Note: the PDK is modified. The flow below ran on ASAP7 with modified .lib files, in which the cells' delays, pin capacitances and power were randomly rescaled. The results are therefore not those of the original ASAP7. The other PDK files (.lef, .gds, wire RC) are unchanged.

==> config.mk <==
export PLATFORM = asap7
export DESIGN_NAME = uart_transmitter
export DESIGN_NICKNAME = d
export VERILOG_FILES = /design/src/rtl/uart_transmitter.sv
export SDC_FILE = /design/constraint.sdc
export NUM_CORES = 1
export LEC_CHECK = 0
export ABC_AREA = 1
export BUFFER_PORTS_ARGS = -buffer_cell BUFx2_ASAP7_75t_R
export CAP_MARGIN = 10
export CORE_UTILIZATION = 50
export CORNER = TC
export DETAILED_ROUTE_END_ITERATION = 8
export PLACE_DENSITY = 0.8
export SLEW_MARGIN = 30
export SYNTH_ARGS = -nofsm -noshare
export SYNTH_HDL_FRONTEND = slang
export SYNTH_SLANG_ARGS = --single-unit
export TC_NLDM_LIB_FILES = /design/modified/asap7sc7p5t_AO_RVT_TT_nldm_211120.lib /design/modified/asap7sc7p5t_INVBUF_RVT_TT_nldm_220122.lib /design/modified/asap7sc7p5t_OA_RVT_TT_nldm_211120.lib /design/modified/asap7sc7p5t_SIMPLE_RVT_TT_nldm_211120.lib /design/modified/asap7sc7p5t_SEQ_RVT_TT_nldm_220123.lib
==> constraint.sdc <==
# times in ps, capacitances in fF
create_clock -name clk -period 520 [get_ports clk]
set_input_delay 26 -clock clk [delete_from_list [all_inputs] [get_ports clk]]
set_output_delay 26 -clock clk [all_outputs]
set_load 2 [all_outputs]
==> src/rtl/uart_transmitter.sv <==
// 8E1 UART transmitter: start, 8 data bits LSB first, even parity, one stop bit.
// Bit timing comes from a 16x oversampling tick derived from CLK_HZ and the latched baud code.
module uart_transmitter #(
    parameter int CLK_HZ = 50000000
) (
    input  logic       clk,
    input  logic       reset,
    input  logic [2:0] baud_select,
    input  logic       Tx_EN,
    input  logic       Tx_WR,
    input  logic [7:0] Tx_DATA,
    output logic       TxD,
    output logic       Tx_BUSY,
    output logic       Tx_DONE
);

    // Divisors are round(CLK_HZ / (16 * baud)), folded to constants at elaboration.
    localparam int DIV_300    = (CLK_HZ + 8 * 300)    / (16 * 300);
    localparam int DIV_1200   = (CLK_HZ + 8 * 1200)   / (16 * 1200);
    localparam int DIV_4800   = (CLK_HZ + 8 * 4800)   / (16 * 4800);
    localparam int DIV_9600   = (CLK_HZ + 8 * 9600)   / (16 * 9600);
    localparam int DIV_19200  = (CLK_HZ + 8 * 19200)  / (16 * 19200);
    localparam int DIV_38400  = (CLK_HZ + 8 * 38400)  / (16 * 38400);
    localparam int DIV_57600  = (CLK_HZ + 8 * 57600)  / (16 * 57600);
    localparam int DIV_115200 = (CLK_HZ + 8 * 115200) / (16 * 115200);
    localparam int DIV_W      = $clog2(DIV_300 + 1);

    typedef enum logic [2:0] {
        IDLE,
        START,
        DATA,
        PARITY,
        STOP
    } state_t;

    state_t           state_q, state_d;
    logic [DIV_W-1:0] div_cnt_q, div_cnt_d;
    logic [3:0]       tick_cnt_q, tick_cnt_d;
    logic [2:0]       bit_idx_q, bit_idx_d;
    logic [7:0]       data_q, data_d;
    logic [2:0]       baud_q, baud_d;
    logic             txd_q, txd_d;
    logic             busy_q, busy_d;
    logic             done_q, done_d;

    logic [DIV_W-1:0] div_last;
    logic             accept;
    logic             bit_end;

    always_comb begin
        div_last = DIV_W'(DIV_300 - 1);
        case (baud_q)
            3'b000:  div_last = DIV_W'(DIV_300 - 1);
            3'b001:  div_last = DIV_W'(DIV_1200 - 1);
            3'b010:  div_last = DIV_W'(DIV_4800 - 1);
            3'b011:  div_last = DIV_W'(DIV_9600 - 1);
            3'b100:  div_last = DIV_W'(DIV_19200 - 1);
            3'b101:  div_last = DIV_W'(DIV_38400 - 1);
            3'b110:  div_last = DIV_W'(DIV_57600 - 1);
            default: div_last = DIV_W'(DIV_115200 - 1);
        endcase
    end

    assign accept  = Tx_WR && Tx_EN && !busy_q;
    assign bit_end = (div_cnt_q == div_last) && (tick_cnt_q == 4'd15);

    always_ff @(posedge clk) begin
        if (reset) begin
            state_q    <= IDLE;
            div_cnt_q  <= '0;
            tick_cnt_q <= '0;
            bit_idx_q  <= '0;
            data_q     <= '0;
            baud_q     <= '0;
            txd_q      <= 1'b1;
            busy_q     <= 1'b0;
            done_q     <= 1'b0;
        end else begin
            state_q    <= state_d;
            div_cnt_q  <= div_cnt_d;
            tick_cnt_q <= tick_cnt_d;
            bit_idx_q  <= bit_idx_d;
            data_q     <= data_d;
            baud_q     <= baud_d;
            txd_q      <= txd_d;
            busy_q     <= busy_d;
            done_q     <= done_d;
        end
    end

    always_comb begin
        state_d    = state_q;
        div_cnt_d  = div_cnt_q;
        tick_cnt_d = tick_cnt_q;
        bit_idx_d  = bit_idx_q;
        data_d     = data_q;
        baud_d     = baud_q;

        if (state_q == IDLE) begin
            if (accept) begin
                state_d    = START;
                data_d     = Tx_DATA;
                baud_d     = baud_select;
                div_cnt_d  = '0;
                tick_cnt_d = '0;
                bit_idx_d  = '0;
            end
        end else begin
            // Tick and bit counters run free inside a frame, so bit edges never drift.
            if (div_cnt_q == div_last) begin
                div_cnt_d  = '0;
                tick_cnt_d = tick_cnt_q + 4'd1;
            end else begin
                div_cnt_d  = div_cnt_q + DIV_W'(1);
            end

            if (bit_end) begin
                case (state_q)
                    START: begin
                        state_d   = DATA;
                        bit_idx_d = '0;
                    end
                    DATA: begin
                        if (bit_idx_q == 3'd7) begin
                            state_d = PARITY;
                        end else begin
                            bit_idx_d = bit_idx_q + 3'd1;
                        end
                    end
                    PARITY:  state_d = STOP;
                    STOP:    state_d = IDLE;
                    default: state_d = IDLE;
                endcase
            end
        end
    end

    // Outputs are computed from the next state so TxD and Tx_BUSY come straight off flops.
    always_comb begin
        txd_d  = 1'b1;
        busy_d = (state_d != IDLE);
        done_d = (state_q == STOP) && bit_end;
        case (state_d)
            START:   txd_d = 1'b0;
            DATA:    txd_d = data_d[bit_idx_d];
            PARITY:  txd_d = ^data_d;
            default: txd_d = 1'b1;
        endcase
    end

    assign TxD     = txd_q;
    assign Tx_BUSY = busy_q;
    assign Tx_DONE = done_q;

endmodule
==> asap7_excerpts/config.mk <==
# Excerpt of asap7/config.mk
# The design's config.mk overrides what is set with ?=.
export DONT_USE_CELLS          = *x1p*_ASAP7* *xp*_ASAP7*
export DONT_USE_CELLS          += SDF* ICG*
export IO_PLACER_H             ?= M4
export IO_PLACER_V             ?= M5
export PLACE_DENSITY ?= 0.60
export MIN_ROUTING_LAYER       ?= M2
export MIN_CLK_ROUTING_LAYER   ?= M4
export MAX_ROUTING_LAYER       ?= M7
==> asap7_excerpts/tech.lef <==
# Excerpt of asap7/lef/asap7_tech_1x_201209.lef
LAYER M2
  TYPE ROUTING ;
  DIRECTION HORIZONTAL ;
  WIDTH 0.018 ;
  PITCH 0.045 0.036 ;
END M2
LAYER M3
  TYPE ROUTING ;
  DIRECTION VERTICAL ;
  PITCH 0.036 ;
  WIDTH 0.018 ;
END M3
LAYER M4
  TYPE ROUTING ;
  DIRECTION HORIZONTAL ;
  PITCH 0.048 ;
  WIDTH 0.024 ;
END M4
LAYER M5
  TYPE ROUTING ;
  DIRECTION VERTICAL ;
  PITCH 0.048 ;
  WIDTH 0.024 ;
END M5
LAYER M6
  TYPE ROUTING ;
  DIRECTION HORIZONTAL ;
  PITCH 0.064 ;
  WIDTH 0.032 ;
END M6
LAYER M7
  TYPE ROUTING ;
  DIRECTION VERTICAL ;
  PITCH 0.064 ;
  WIDTH 0.032 ;
  TYPE ROUTING ;
  DIRECTION VERTICAL ;
END M7
# Excerpt of asap7/lef/asap7sc7p5t_28_R_1x_220121a.lef
SITE asap7sc7p5t
  CLASS CORE ;
  SIZE 0.054 BY 0.270 ;
END asap7sc7p5t
==> asap7_excerpts/setRC.tcl <==
# Excerpt of asap7/setRC.tcl
# kohm/um and fF/um, for estimates until the routed wires are extracted.
set_layer_rc -layer M2 -resistance 4.62311E-02 -capacitance 1.84542E-01
set_layer_rc -layer M3 -resistance 3.63251E-02 -capacitance 1.53955E-01
set_layer_rc -layer M4 -resistance 2.03083E-02 -capacitance 1.89434E-01
set_layer_rc -layer M5 -resistance 1.93005E-02 -capacitance 1.71593E-01
set_layer_rc -layer M6 -resistance 1.18619E-02 -capacitance 1.76146E-01
set_layer_rc -layer M7 -resistance 1.25311E-02 -capacitance 1.47030E-01
set_wire_rc -signal -resistance 3.23151E-02 -capacitance 1.73323E-01
set_wire_rc -clock -resistance 5.13971E-02 -capacitance 1.44549E-01
==> asap7_excerpts/modified/cells.lib <==
/* Modified .lib (not the original ASAP7 values) */
/* An excerpt, not the whole library; the values are the modified ones that the flow read. Cells:
   for some kinds of gate, the type with the most total area after synthesis (run 1). Some cells of
   the worst setup path after synthesis (run 1) are included. Delay tables are given for some arcs
   of that path, cut to the rows and columns near its slews and loads. Of an arc's conditions, only
   those that set its delay on the path are kept. The other tables are samples, cut to their first
   index points. All files have the units and conditions of the first. Other cells, attributes and
   tables are omitted. */
/* /design/modified/asap7sc7p5t_AO_RVT_TT_nldm_211120.lib (modified) */
library (asap7sc7p5t_AO_RVT_TT_nldm_211120) {
  delay_model : table_lookup;
  capacitive_load_unit (1,ff);
  leakage_power_unit : "1pW";
  time_unit : "1ps";
  voltage_unit : "1V";
  nom_voltage : 0.7;
  lu_table_template (delay_template_7x7_x1) {
    variable_1 : input_net_transition;
    variable_2 : total_output_net_capacitance;
  }
  cell (AOI21x1_ASAP7_75t_R) {
    area : 0.11664;
    leakage_power () {
      value : 129.498;
    }
    pin (Y) {
      direction : output;
      function : "(!A1 * !B) + (!A2 * !B)";
      timing () {
        related_pin : "B";
        timing_sense : negative_unate;
        timing_type : combinational;
        when : "(A1 * !A2)";
        cell_fall (delay_template_7x7_x1) {
          index_1 ("20, 40, 80");
          index_2 ("0.72, 1.44, 2.88, 5.76");
          values ( \
            "10.6103, 13.0536, 16.9696, 24.0235", \
            "13.9119, 17.3451, 22.6958, 31.1399", \
            "18.4161, 23.0964, 30.4909, 41.8333" \
          );
        }
      }
    }
    pin (A1) {
      direction : input;
      capacitance : 1.20152;
    }
    pin (A2) {
      direction : input;
      capacitance : 1.04035;
    }
    pin (B) {
      direction : input;
      capacitance : 1.22512;
    }
  }
}
/* /design/modified/asap7sc7p5t_INVBUF_RVT_TT_nldm_220122.lib (modified) */
library (asap7sc7p5t_INVBUF_RVT_TT_nldm_211120) {
  lu_table_template (delay_template_7x7_x1) {
    variable_1 : input_net_transition;
    variable_2 : total_output_net_capacitance;
  }
  cell (BUFx6f_ASAP7_75t_R) {
    area : 0.1458;
    leakage_power () {
      value : 487.034;
    }
    pin (Y) {
      direction : output;
      function : "A";
      timing () {
        related_pin : "A";
        timing_sense : positive_unate;
        timing_type : combinational;
        cell_fall (delay_template_7x7_x1) {
          index_1 ("20, 40, 80");
          index_2 ("5.76, 11.52");
          values ( \
            "18.3135, 21.2524", \
            "23.0898, 26.1308", \
            "29.7284, 32.8963" \
          );
        }
      }
    }
    pin (A) {
      direction : input;
      capacitance : 1.08258;
    }
  }
  cell (INVx1_ASAP7_75t_R) {
    area : 0.04374;
    leakage_power () {
      value : 56.2747;
    }
    pin (Y) {
      direction : output;
      function : "!A";
      timing () {
        related_pin : "A";
        timing_sense : negative_unate;
        timing_type : combinational;
        cell_rise (delay_template_7x7_x1) {
          index_1 ("5, 10, 20");
          index_2 ("0.72, 1.44");
          values ( \
            "7.45972, 10.6286", \
            "9.39531, 12.5452", \
            "12.5207, 16.4901" \
          );
        }
      }
    }
    pin (A) {
      direction : input;
      capacitance : 0.644725;
    }
  }
}
/* /design/modified/asap7sc7p5t_OA_RVT_TT_nldm_211120.lib (modified) */
library (asap7sc7p5t_OA_RVT_TT_nldm_211120) {
  lu_table_template (delay_template_7x7_x1) {
    variable_1 : input_net_transition;
    variable_2 : total_output_net_capacitance;
  }
  cell (OAI21x1_ASAP7_75t_R) {
    area : 0.11664;
    leakage_power () {
      value : 177.908;
    }
    pin (Y) {
      direction : output;
      function : "(!A1 * !A2) + (!B)";
      timing () {
        related_pin : "A2";
        timing_sense : negative_unate;
        timing_type : combinational;
        cell_fall (delay_template_7x7_x1) {
          index_1 ("5, 10, 20");
          index_2 ("0.72, 1.44, 2.88");
          values ( \
            "8.57273, 10.8296, 15.2889", \
            "9.88241, 12.1585, 16.6418", \
            "12.0086, 14.5779, 19.2806" \
          );
        }
      }
    }
    pin (A1) {
      direction : input;
      capacitance : 1.09015;
    }
    pin (A2) {
      direction : input;
      capacitance : 0.933447;
    }
    pin (B) {
      direction : input;
      capacitance : 1.22568;
    }
  }
}
/* /design/modified/asap7sc7p5t_SIMPLE_RVT_TT_nldm_211120.lib (modified) */
library (asap7sc7p5t_SIMPLE_RVT_TT_nldm_211120) {
  lu_table_template (delay_template_7x7_x1) {
    variable_1 : input_net_transition;
    variable_2 : total_output_net_capacitance;
  }
  power_lut_template (power_template_7x7_x1) {
    variable_1 : input_transition_time;
    variable_2 : total_output_net_capacitance;
  }
  cell (AND2x2_ASAP7_75t_R) {
    area : 0.08748;
    leakage_power () {
      value : 235.164;
    }
    pin (Y) {
      direction : output;
      function : "(A * B)";
      timing () {
        related_pin : "B";
        timing_sense : positive_unate;
        timing_type : combinational;
        cell_rise (delay_template_7x7_x1) {
          index_1 ("40, 80");
          index_2 ("1.44, 2.88");
          values ( \
            "23.3485, 26.2815", \
            "28.7402, 31.7052" \
          );
        }
      }
      internal_power () {
        related_pin : "B";
        rise_power (power_template_7x7_x1) {
          index_1 ("5, 10, 20");
          index_2 ("1.44, 2.88");
          values ( \
            "0.134825, 0.140928", \
            "0.132221, 0.138257", \
            "0.12753, 0.131033" \
          );
        }
      }
    }
    pin (A) {
      direction : input;
      capacitance : 0.570325;
    }
    pin (B) {
      direction : input;
      capacitance : 0.62106;
    }
  }
  cell (NAND2x1_ASAP7_75t_R) {
    area : 0.08748;
    leakage_power () {
      value : 126.817;
    }
    pin (Y) {
      direction : output;
      function : "(!A) + (!B)";
    }
    pin (A) {
      direction : input;
      capacitance : 0.861459;
    }
    pin (B) {
      direction : input;
      capacitance : 0.861588;
    }
  }
  cell (NAND2x2_ASAP7_75t_R) {
    area : 0.1458;
    pin (Y) {
      direction : output;
      function : "(!A) + (!B)";
      timing () {
        related_pin : "B";
        timing_sense : negative_unate;
        timing_type : combinational;
        cell_rise (delay_template_7x7_x1) {
          index_1 ("10, 20, 40");
          index_2 ("1.44, 2.88");
          values ( \
            "12.0451, 15.6145", \
            "15.7374, 19.7956", \
            "21.0428, 26.4963" \
          );
        }
      }
    }
    pin (A) {
      direction : input;
      capacitance : 1.67218;
    }
    pin (B) {
      direction : input;
      capacitance : 1.77438;
    }
  }
  cell (NOR2x1_ASAP7_75t_R) {
    area : 0.08748;
    leakage_power () {
      value : 92.731;
    }
    pin (Y) {
      direction : output;
      function : "(!A * !B)";
      internal_power () {
        related_pin : "B";
        rise_power (power_template_7x7_x1) {
          index_1 ("5, 10");
          index_2 ("0.72, 1.44, 2.88");
          values ( \
            "0.262293, 0.267434, 0.271127", \
            "0.253977, 0.261887, 0.264081" \
          );
        }
      }
    }
    pin (A) {
      direction : input;
      capacitance : 0.971319;
    }
    pin (B) {
      direction : input;
      capacitance : 0.986665;
    }
  }
  cell (NOR3x1_ASAP7_75t_R) {
    area : 0.16038;
    pin (Y) {
      direction : output;
      function : "(!A * !B * !C)";
      timing () {
        related_pin : "C";
        timing_sense : negative_unate;
        timing_type : combinational;
        cell_rise (delay_template_7x7_x1) {
          index_1 ("5, 10, 20");
          index_2 ("2.88, 5.76, 11.52");
          values ( \
            "22.0861, 34.2214, 58.4696", \
            "23.6807, 35.8407, 60.1143", \
            "26.284, 38.48, 62.7573" \
          );
        }
      }
    }
    pin (A) {
      direction : input;
      capacitance : 1.27636;
    }
    pin (B) {
      direction : input;
      capacitance : 1.23986;
    }
    pin (C) {
      direction : input;
      capacitance : 1.19814;
    }
  }
  cell (OR2x2_ASAP7_75t_R) {
    area : 0.08748;
    leakage_power () {
      value : 148.684;
    }
    pin (Y) {
      direction : output;
      function : "(A) + (B)";
      timing () {
        related_pin : "A";
        timing_sense : positive_unate;
        timing_type : combinational;
        cell_rise (delay_template_7x7_x1) {
          index_1 ("5, 10, 20");
          index_2 ("1.44, 2.88, 5.76");
          values ( \
            "16.8211, 19.8883, 25.3751", \
            "18.425, 21.5067, 26.996", \
            "21.4864, 24.5283, 30.0154" \
          );
        }
      }
    }
    pin (A) {
      direction : input;
      capacitance : 0.420575;
    }
    pin (B) {
      direction : input;
      capacitance : 0.432234;
    }
  }
  cell (XOR2x2_ASAP7_75t_R) {
    area : 0.16038;
    leakage_power () {
      value : 361.335;
    }
    pin (Y) {
      direction : output;
      function : "(A * !B) + (!A * B)";
      timing () {
        related_pin : "A";
        timing_sense : positive_unate;
        timing_type : combinational;
        when : "!B";
        cell_rise (delay_template_7x7_x1) {
          index_1 ("5, 10");
          index_2 ("1.44, 2.88, 5.76");
          values ( \
            "28.8926, 33.7927, 42.1906", \
            "30.4057, 35.3024, 43.7002" \
          );
        }
      }
    }
    pin (A) {
      direction : input;
      capacitance : 0.819545;
    }
    pin (B) {
      direction : input;
      capacitance : 0.865108;
    }
  }
}
/* /design/modified/asap7sc7p5t_SEQ_RVT_TT_nldm_220123.lib (modified) */
library (asap7sc7p5t_SEQ_RVT_TT_nldm_220123) {
  lu_table_template (delay_template_7x7) {
    variable_1 : input_net_transition;
    variable_2 : total_output_net_capacitance;
  }
  power_lut_template (passive_power_template_7x1) {
    variable_1 : input_transition_time;
  }
  cell (DFFHQNx1_ASAP7_75t_R) {
    area : 0.2916;
    leakage_power () {
      value : 408.932;
    }
    pin (QN) {
      direction : output;
      function : "IQN";
      timing () {
        related_pin : "CLK";
        timing_sense : non_unate;
        timing_type : rising_edge;
        cell_fall (delay_template_7x7) {
          index_1 ("5, 10");
          index_2 ("1.44, 2.88, 5.76");
          values ( \
            "44.0473, 51.2821, 62.0929", \
            "45.5589, 52.7943, 63.6055" \
          );
        }
      }
    }
    pin (CLK) {
      direction : input;
      capacitance : 0.488978;
      internal_power () {
        when : "(!D * !QN)";
        fall_power (passive_power_template_7x1) {
          index_1 ("5, 10, 20");
          values ( \
            "0.413163, 0.410692, 0.406444" \
          );
        }
      }
    }
    pin (D) {
      direction : input;
      capacitance : 0.575587;
    }
    ff (IQN,IQNN) {
      clocked_on : "CLK";
      next_state : "!D";
    }
  }
}
(results with the modified .lib)
# Use of the excerpt's cells after synthesis (run 1)
# cell_type n area_um2
set synth_cell_usage {}
lappend synth_cell_usage {DFFHQNx1 38 11.081}
lappend synth_cell_usage {NOR2x1 37 3.237}
lappend synth_cell_usage {AND2x2 36 3.149}
lappend synth_cell_usage {AOI21x1 22 2.566}
lappend synth_cell_usage {NAND2x1 26 2.274}
lappend synth_cell_usage {INVx1 42 1.837}
lappend synth_cell_usage {OAI21x1 14 1.633}
lappend synth_cell_usage {XOR2x2 10 1.604}
lappend synth_cell_usage {BUFx6f 7 1.021}
lappend synth_cell_usage {NAND2x2 4 0.583}
lappend synth_cell_usage {NOR3x1 3 0.481}
lappend synth_cell_usage {OR2x2 5 0.437}
lappend synth_cell_usage {{types not in the excerpt (23)} 120 13.180}
lappend synth_cell_usage {total 364 43.084}

# Slew, load and delay along the worst setup path after synthesis (run 1)
# No wires, ideal clock.
dict set report synth_path_start {
  kind {register -> register}
  launch_clk_at_ps 0.0
}
# cell_type arc edges input_transition_ps load_cap_fF arc_delay_ps
set synth_path_arcs {}
lappend synth_path_arcs {DFFHQNx1 CLK->QN rise->fall 0.0 4.55 56.1}
lappend synth_path_arcs {BUFx6f A->Y fall->fall 39.6 9.59 25.0}
lappend synth_path_arcs {NOR3x1 C->Y fall->rise 12.8 3.25 26.0}
lappend synth_path_arcs {AOI21x1 B->Y rise->fall 38.3 1.77 18.2}
lappend synth_path_arcs {NAND2x2 B->Y fall->rise 20.4 2.81 19.8}
lappend synth_path_arcs {NAND2x2 B->Y rise->fall 27.5 1.45 13.3}
lappend synth_path_arcs {NAND2x1 A->Y fall->rise 15.1 0.99 17.7}
lappend synth_path_arcs {NOR2x1 B->Y rise->fall 19.6 1.13 14.3}
lappend synth_path_arcs {NAND3x1 A->Y fall->rise 17.7 3.50 30.1}
lappend synth_path_arcs {AOI21x1 A2->Y rise->fall 50.8 1.20 16.7}
lappend synth_path_arcs {AOI21x1 A1->Y fall->rise 19.0 5.44 31.5}
lappend synth_path_arcs {AND2x2 B->Y rise->rise 52.2 0.93 24.0}
lappend synth_path_arcs {OAI21x1 A2->Y rise->fall 8.8 0.83 9.9}
lappend synth_path_arcs {NAND2x1 A->Y fall->rise 13.8 0.99 17.1}
lappend synth_path_arcs {NOR2x1 B->Y rise->fall 19.3 1.08 14.0}
lappend synth_path_arcs {OAI21x1 A1->Y fall->rise 23.0 0.58 16.2}
dict set report synth_path_end {
  t_arrival_ps 349.7
  required_time_ps 501.5
  path_slack_ps 151.8
}

(results with the modified .lib)
==> metrics, run 1 <==
Routed WL per cell=1.67 um; Area growth syn-to-layout=5.45%; vias in the first global route=2801; DP Cell Count=438; crit-path max FO=14; Die H=11.3 um; Most used DFF post-synth=DFFHQNx1; Post-CTS Setup Bufs=0; site row count=34; most used routing layer=M2; Worst setup EP type=flip-flop; Async SR Flop Fraction=0; gpl congestion=0.563; Initial Util=0.508; Hold EP=tick_cnt_q[1]; worst rel slew slack=0.392; critical path arrival=472 ps; CTS resizes=0; Syn Inst Count=364; first-pass GRT wire length=1240 um; Tightest Pin Transition=195 ps; 1st-iter DRT viols=47; M2 usage=0.172; Die ar.=127 um2; fin crit period=442 ps; ratio of final minimum period to clock period=0.850; Top Ports=18; power per cell area=3610 nW/um2; Clock Latency Late Sink=43 ps; r2r setup slk=78 ps; CTS H-Tree Depth=2; hpwl dp=588 um; RSZ-0062 raised after global routing=false; WS Path Type=flip-flop to flip-flop; # diodes=0; M3 Usage GRT=0.157; R2R cell count=14; FMAX=2260 MHz; Distinct cells, synth=35; cts bufs inserted=5; M4 usage=0.0174; Overflow after GRT=0; Final Hold Violating Endpoints=0; worst flop-to-flop path endpoint=TxD; Slew Viols, Final=0; largest net degree at the start of global routing=27; skew final=4.96 ps; Mapped Avg Cell Area=0.118 um2; fraction of layout cells with a size suffix above 1=0.315; Total GRT Usage=0.0753; non-filler cells, final=449; number of buffers added on ports=17; core area=84.8 um2; Routed Antenna Nets=0; Hold Path Class=input port to flip-flop; clk buf depth=2; fillers=462; reg-to-reg startpoint=baud_q[1]; Via Count=3077; DIE WIDTH=11.3 um; CP Launch Type=flip-flop; first drt pass iteration count=4; detailed-route wire length=749 um; Req. time, crit path=551 ps; Nets=395; via density per instance=6.85; synthesized netlist net count=379; Sink Count=38; CTS tree=done; Max Cap Viol=0; Setup-failing EPs final=0; CTS hold repair buffers=0; clk root buf=BUFx2; Yosys warnings=1; worst hold path startpoint=reset; Sum Neg Setup Slack=0 ps; flops & latches, synth=38; WHS Path Cells=2; drt drc=0; clock-pin slew on the worst setup and hold paths=33 ps; Mapped Area=43.1 um2; status=completed; sequential cell area fraction in the yosys report=0.257; final hold slack=10.1 ps; Lkg Pwr=0.0580 uW; worst vdd ir=955 uV
[per-stage QoR]
| step | area (um2) | util | power, uW | setup slack, ps |
|---|---|---|---|---|
| 2_1_floorplan | 43.1 | - | 118 | 152 |
| 3_3_place_gp | 44.6 | 0.526 | 122 | 94.4 |
| 3_5_place_dp | 44.6 | 0.526 | 123 | 83.1 |
| 4_1_cts | 45.2 | 0.533 | 164 | 81.8 |
| 5_1_grt | 45.4 | 0.536 | 170 | 60.1 |
| 6_report | 45.4 | 0.536 | 164 | 78.2 |
[cells by family (layout without fill, tap and decap cells)]
group	Yosys count	after routing	share of synthesized area
AOI/OAI and AO/OA	87	87	0.228
xor gates and xnor gates	13	13	0.0491
buffers and inverters	59	76	0.0944
DFF	38	38	0.257
and+or+nand+nor	167	167	0.371
[area by class of cell]
class	count	area (um2)	share of cell area
well taps	68	1.98	0.0436
clock buffers	5	0.365	0.00802
multi-input cells	267	27.9	0.615
inverters	45	2.10	0.0462
flip-flops and latches	38	11.1	0.244
repair buffers	23	1.72	0.0379
clock inverters	3	0.248	0.00546
[worst max-delay path: stages, from the launching register on]
cell	delay, ps
DFFHQNx1	101
INVx1	40
NAND2x1	31
AND3x1	28
OR2x2	21
AND2x2	17
AND3x1	26
AND4x2	32
NAND2x1	13
AOI21x1	33
AND2x2	25
OAI21x1	10
NAND2x1	18
NOR2x1	15
OAI21x1	17
[where the power goes]
part           switching [uW]  internal [uW]  total, uW
sequential               4.12           64.2       68.3
combinational            30.2           21.9       52.1
clock                    33.4           9.95       43.3
total                    67.7           96.1        164
[layer usage]
| metal | vias up | wire length (um) |
|---|---|---|
| M1 | 1245 | - |
| M2 | 1656 | 285 |
| M3 | 157 | 386 |
| M4 | 19 | 62 |
| M5 | 0 | 14 |
| M6 | 0 | 0 |
| M7 | - | 0 |
[cells in the mapped netlist, types with 3 or more instances]
master     n  area [um2]
AND2x2    36        3.15
AND3x1    32        2.80
AND5x1     4       0.467
AO21x1    14        1.22
AO32x1     7       0.816
AOI21x1   22        2.57
BUFx2      3       0.219
BUFx6f     7        1.02
DFFHQNx1  38        11.1
INVx1     42        1.84
NAND2x1   26        2.27
NAND2x2    4       0.583
NAND3x1    6       0.962
NOR2x1    37        3.24
NOR2x2     3       0.437
NOR3x1     3       0.481
OA211x2    9        1.05
OA21x2    14        1.43
OAI21x1   14        1.63
OAI22x1    6       0.875
OR2x2      5       0.437
OR3x1      4       0.350
XOR2x2    10        1.60
[flip-flops by register name (all words and copies together), names as in the netlist, 3 cells and up]
| register | flops |
|---|---|
| state_q | 3 |
| baud_q | 3 |
| bit_idx_q | 3 |
| data_q | 8 |
| tick_cnt_q | 4 |
| div_cnt_q | 14 |
[how the worst max path moves through the flow]
stage                          from  end  cells after the start
after global routing      baud_q[1]  TxD                     14
after CTS                 baud_q[1]  TxD                     14
after detailed placement  baud_q[1]  TxD                     14
final                     baud_q[1]  TxD                     14
after global placement    baud_q[1]  TxD                     14
after floorplan           baud_q[1]  TxD                     15
[cell usage in the layout (no fill, tap or decap), drive strengths merged, types with 9 or more instances in the layout]
| cell type | n |
|---|---|
| AND3 | 32 |
| DFFHQN | 38 |
| XOR2 | 12 |
| INV | 48 |
| OA211 | 9 |
| AO21 | 14 |
| NAND2 | 30 |
| AND2 | 38 |
| NOR2 | 40 |
| AOI21 | 22 |
| OA21 | 14 |
| OAI21 | 14 |
| BUF | 28 |
No activity file was read; power rests on OpenSTA's default activity.
==> run 2: changes to the inputs <==
Settings changed: PLACE_DENSITY 0.8 to 0.83.
Clock period 520 ps to 390 ps, I/O delays scaled along.
(results with the modified .lib)
==> metrics, run 2 (synthesis gave the netlist of run 1 again) <==
Req. time, crit path=420 ps (-131 ps); clk root buf=BUFx2; Final Hold Violating Endpoints=0 (unchanged); FMAX=2660 MHz (+18%); clock-pin slew on the worst setup and hold paths=33 ps (about the same); Slew Viols, Final=0 (unchanged); CTS H-Tree Depth=2 (unchanged); ratio of final minimum period to clock period=0.963 (+0.114); number of buffers added on ports=17 (unchanged); WS Path Type=flip-flop to flip-flop; Initial Util=0.508 (unchanged); skew final=4.93 ps (-0.0307 ps); final hold slack=2.39 ps (-7.73 ps); Die ar.=127 um2 (unchanged); 1st-iter DRT viols=73 (+55%); power per cell area=4730 nW/um2 (+31%); commonest cells after routing, fill and taps aside=41 x INVx1, 38 x DFFHQNx1, 37 x NOR2x1; worst vdd ir=1420 uV (+49%); area occupied by registers=11.1 um2 (unchanged); WL M3=379 um (-1.8%); Setup-failing EPs final=0 (unchanged); core area=84.8 um2 (unchanged); first-pass GRT wire length=1260 um (+2.0%); DRT M2 WL=291 um (+2.1%); Biggest register=div_cnt_q; Top Registers=div_cnt_q: 14 flops, data_q: 8 flops, tick_cnt_q: 4 flops; Hold Path Class=input port to flip-flop; fin crit period=376 ps (-66.0 ps); fraction of layout cells with a size suffix above 1=0.340 (+0.0252); largest net degree at the start of global routing=21 (-22%); DP Cell Count=444 (+1.4%); Worst setup EP type=flip-flop; M4 wire len=64 um (+3.2%); CP Launch Type=flip-flop; clk buf depth=2 (unchanged); via density per instance=6.73 (-1.7%); detailed-route wire length=758 um (+1.2%); Sum Neg Setup Slack=0 ps (unchanged); Tightest Pin Transition=101 ps (-93.8 ps); pre-CTS setup slack=7.23 ps (-75.9 ps); Total GRT Usage=0.0767 (+0.00145); Nets=405 (+2.5%); critical path arrival=406 ps (-67 ps); max reg flops=14 (unchanged); gpl congestion=0.584 (+3.9%); non-filler cells, final=459 (+2.2%); top routing layer in use=M5; Clock Latency Late Sink=43 ps (about the same); Overflow after GRT=0 (unchanged); Routed WL per cell=1.65 um (-1.0%); crit-path max FO=11 (-3); site row count=34 (unchanged); Max Cap Viol=0 (unchanged); Top Ports=18 (unchanged); CTS tree=done; Sink Count=38 (unchanged); cts bufs inserted=5 (unchanged); DIE WIDTH=11.3 um (unchanged); area of the multi-input gates=28.0 um2 (+0.10%); Routed Antenna Nets=0 (unchanged); hpwl dp=595 um (+1.1%); Area growth syn-to-layout=7.99%; Die H=11.3 um (unchanged); fillers=436 (-5.6%); Via Count=3091 (+0.45%); worst setup margin=14.2 ps (-64.0 ps); first drt pass iteration count=3 (-1); drt drc=0 (unchanged); # diodes=0 (unchanged); commonest non-fill, non-tap cell in the layout=INVx1; status=completed; vias in the first global route=2848 (+1.7%); Lkg Pwr=0.0607 uW (+4.7%); worst rel slew slack=0.685 (+0.293)
## run 2: cell types whose count changed in the layout (fill, tap and decap cells not counted), sizes merged
| cell | change |
|---|---|
| BUF | +10 |
## run 2: timing repair
item,4_1_cts,5_1_grt
endpoints found under the hold margin,3,0
resized for setup,0,3
setup buffers,0,4
hold buffers,3,0
setup endpoints to repair,0,1
## run 2: stage by stage
stage                      util  instance area (um2)  total power [uW]
after floorplan               -                 43.1               158
after detailed placement  0.534                 45.3               164
after CTS                 0.544                 46.1               220
final                     0.549                 46.5               220
after global placement    0.534                 45.3               163
after global routing      0.549                 46.5               228
## run 2: final timing paths
path,start,endpoint,slack (ps),depth (start not counted)
min,reset,tick_cnt_q[1],2,2
max reg2reg,baud_q[0],TxD,14,15
max,baud_q[0],TxD,14,15
min reg2reg,tick_cnt_q[1],tick_cnt_q[1],65,2
## run 2: final cells by class
class,instances,area share
multi-input cells,267,0.601
clock buffers,5,0.00783
repair buffers,33,0.0595
clock inverters,3,0.00533
well taps,68,0.0426
flip-flops and latches,38,0.238
inverters,45,0.0454
## run 2: where the power goes
| group | internal (uW) | switching (uW) | leakage, uW |
|---|---|---|---|
| logic | 31.2 | 43.6 | 0.0451 |
| registers | 85.5 | 1.96 | 0.0149 |
| clock network | 13.1 | 44.5 | 0.000715 |
| total | 130 | 90.1 | 0.0607 |
## run 2: worst max-delay path, stage by stage (launching register included)
cell      delay [ps]
DFFHQNx1          57
BUFx6f            22
AND2x2            21
NOR2x2            18
NAND2x2           27
NAND3x1           17
AOI21x1           15
AND3x1            27
AND3x2            30
NOR2x1            14
OAI21x1           21
AND2x2            25
OAI21x1           14
NAND2x1           19
NOR2x1            15
OAI21x1           17
## run 2: metal layers
layer | GRT usage | up-vias
M1 | - | 1265
M2 | 0.175 | 1651
M3 | 0.158 | 149
M4 | 0.0174 | 26
M5 | 0.0204 | 0
M6 | 0 | 0
M7 | 0 | -
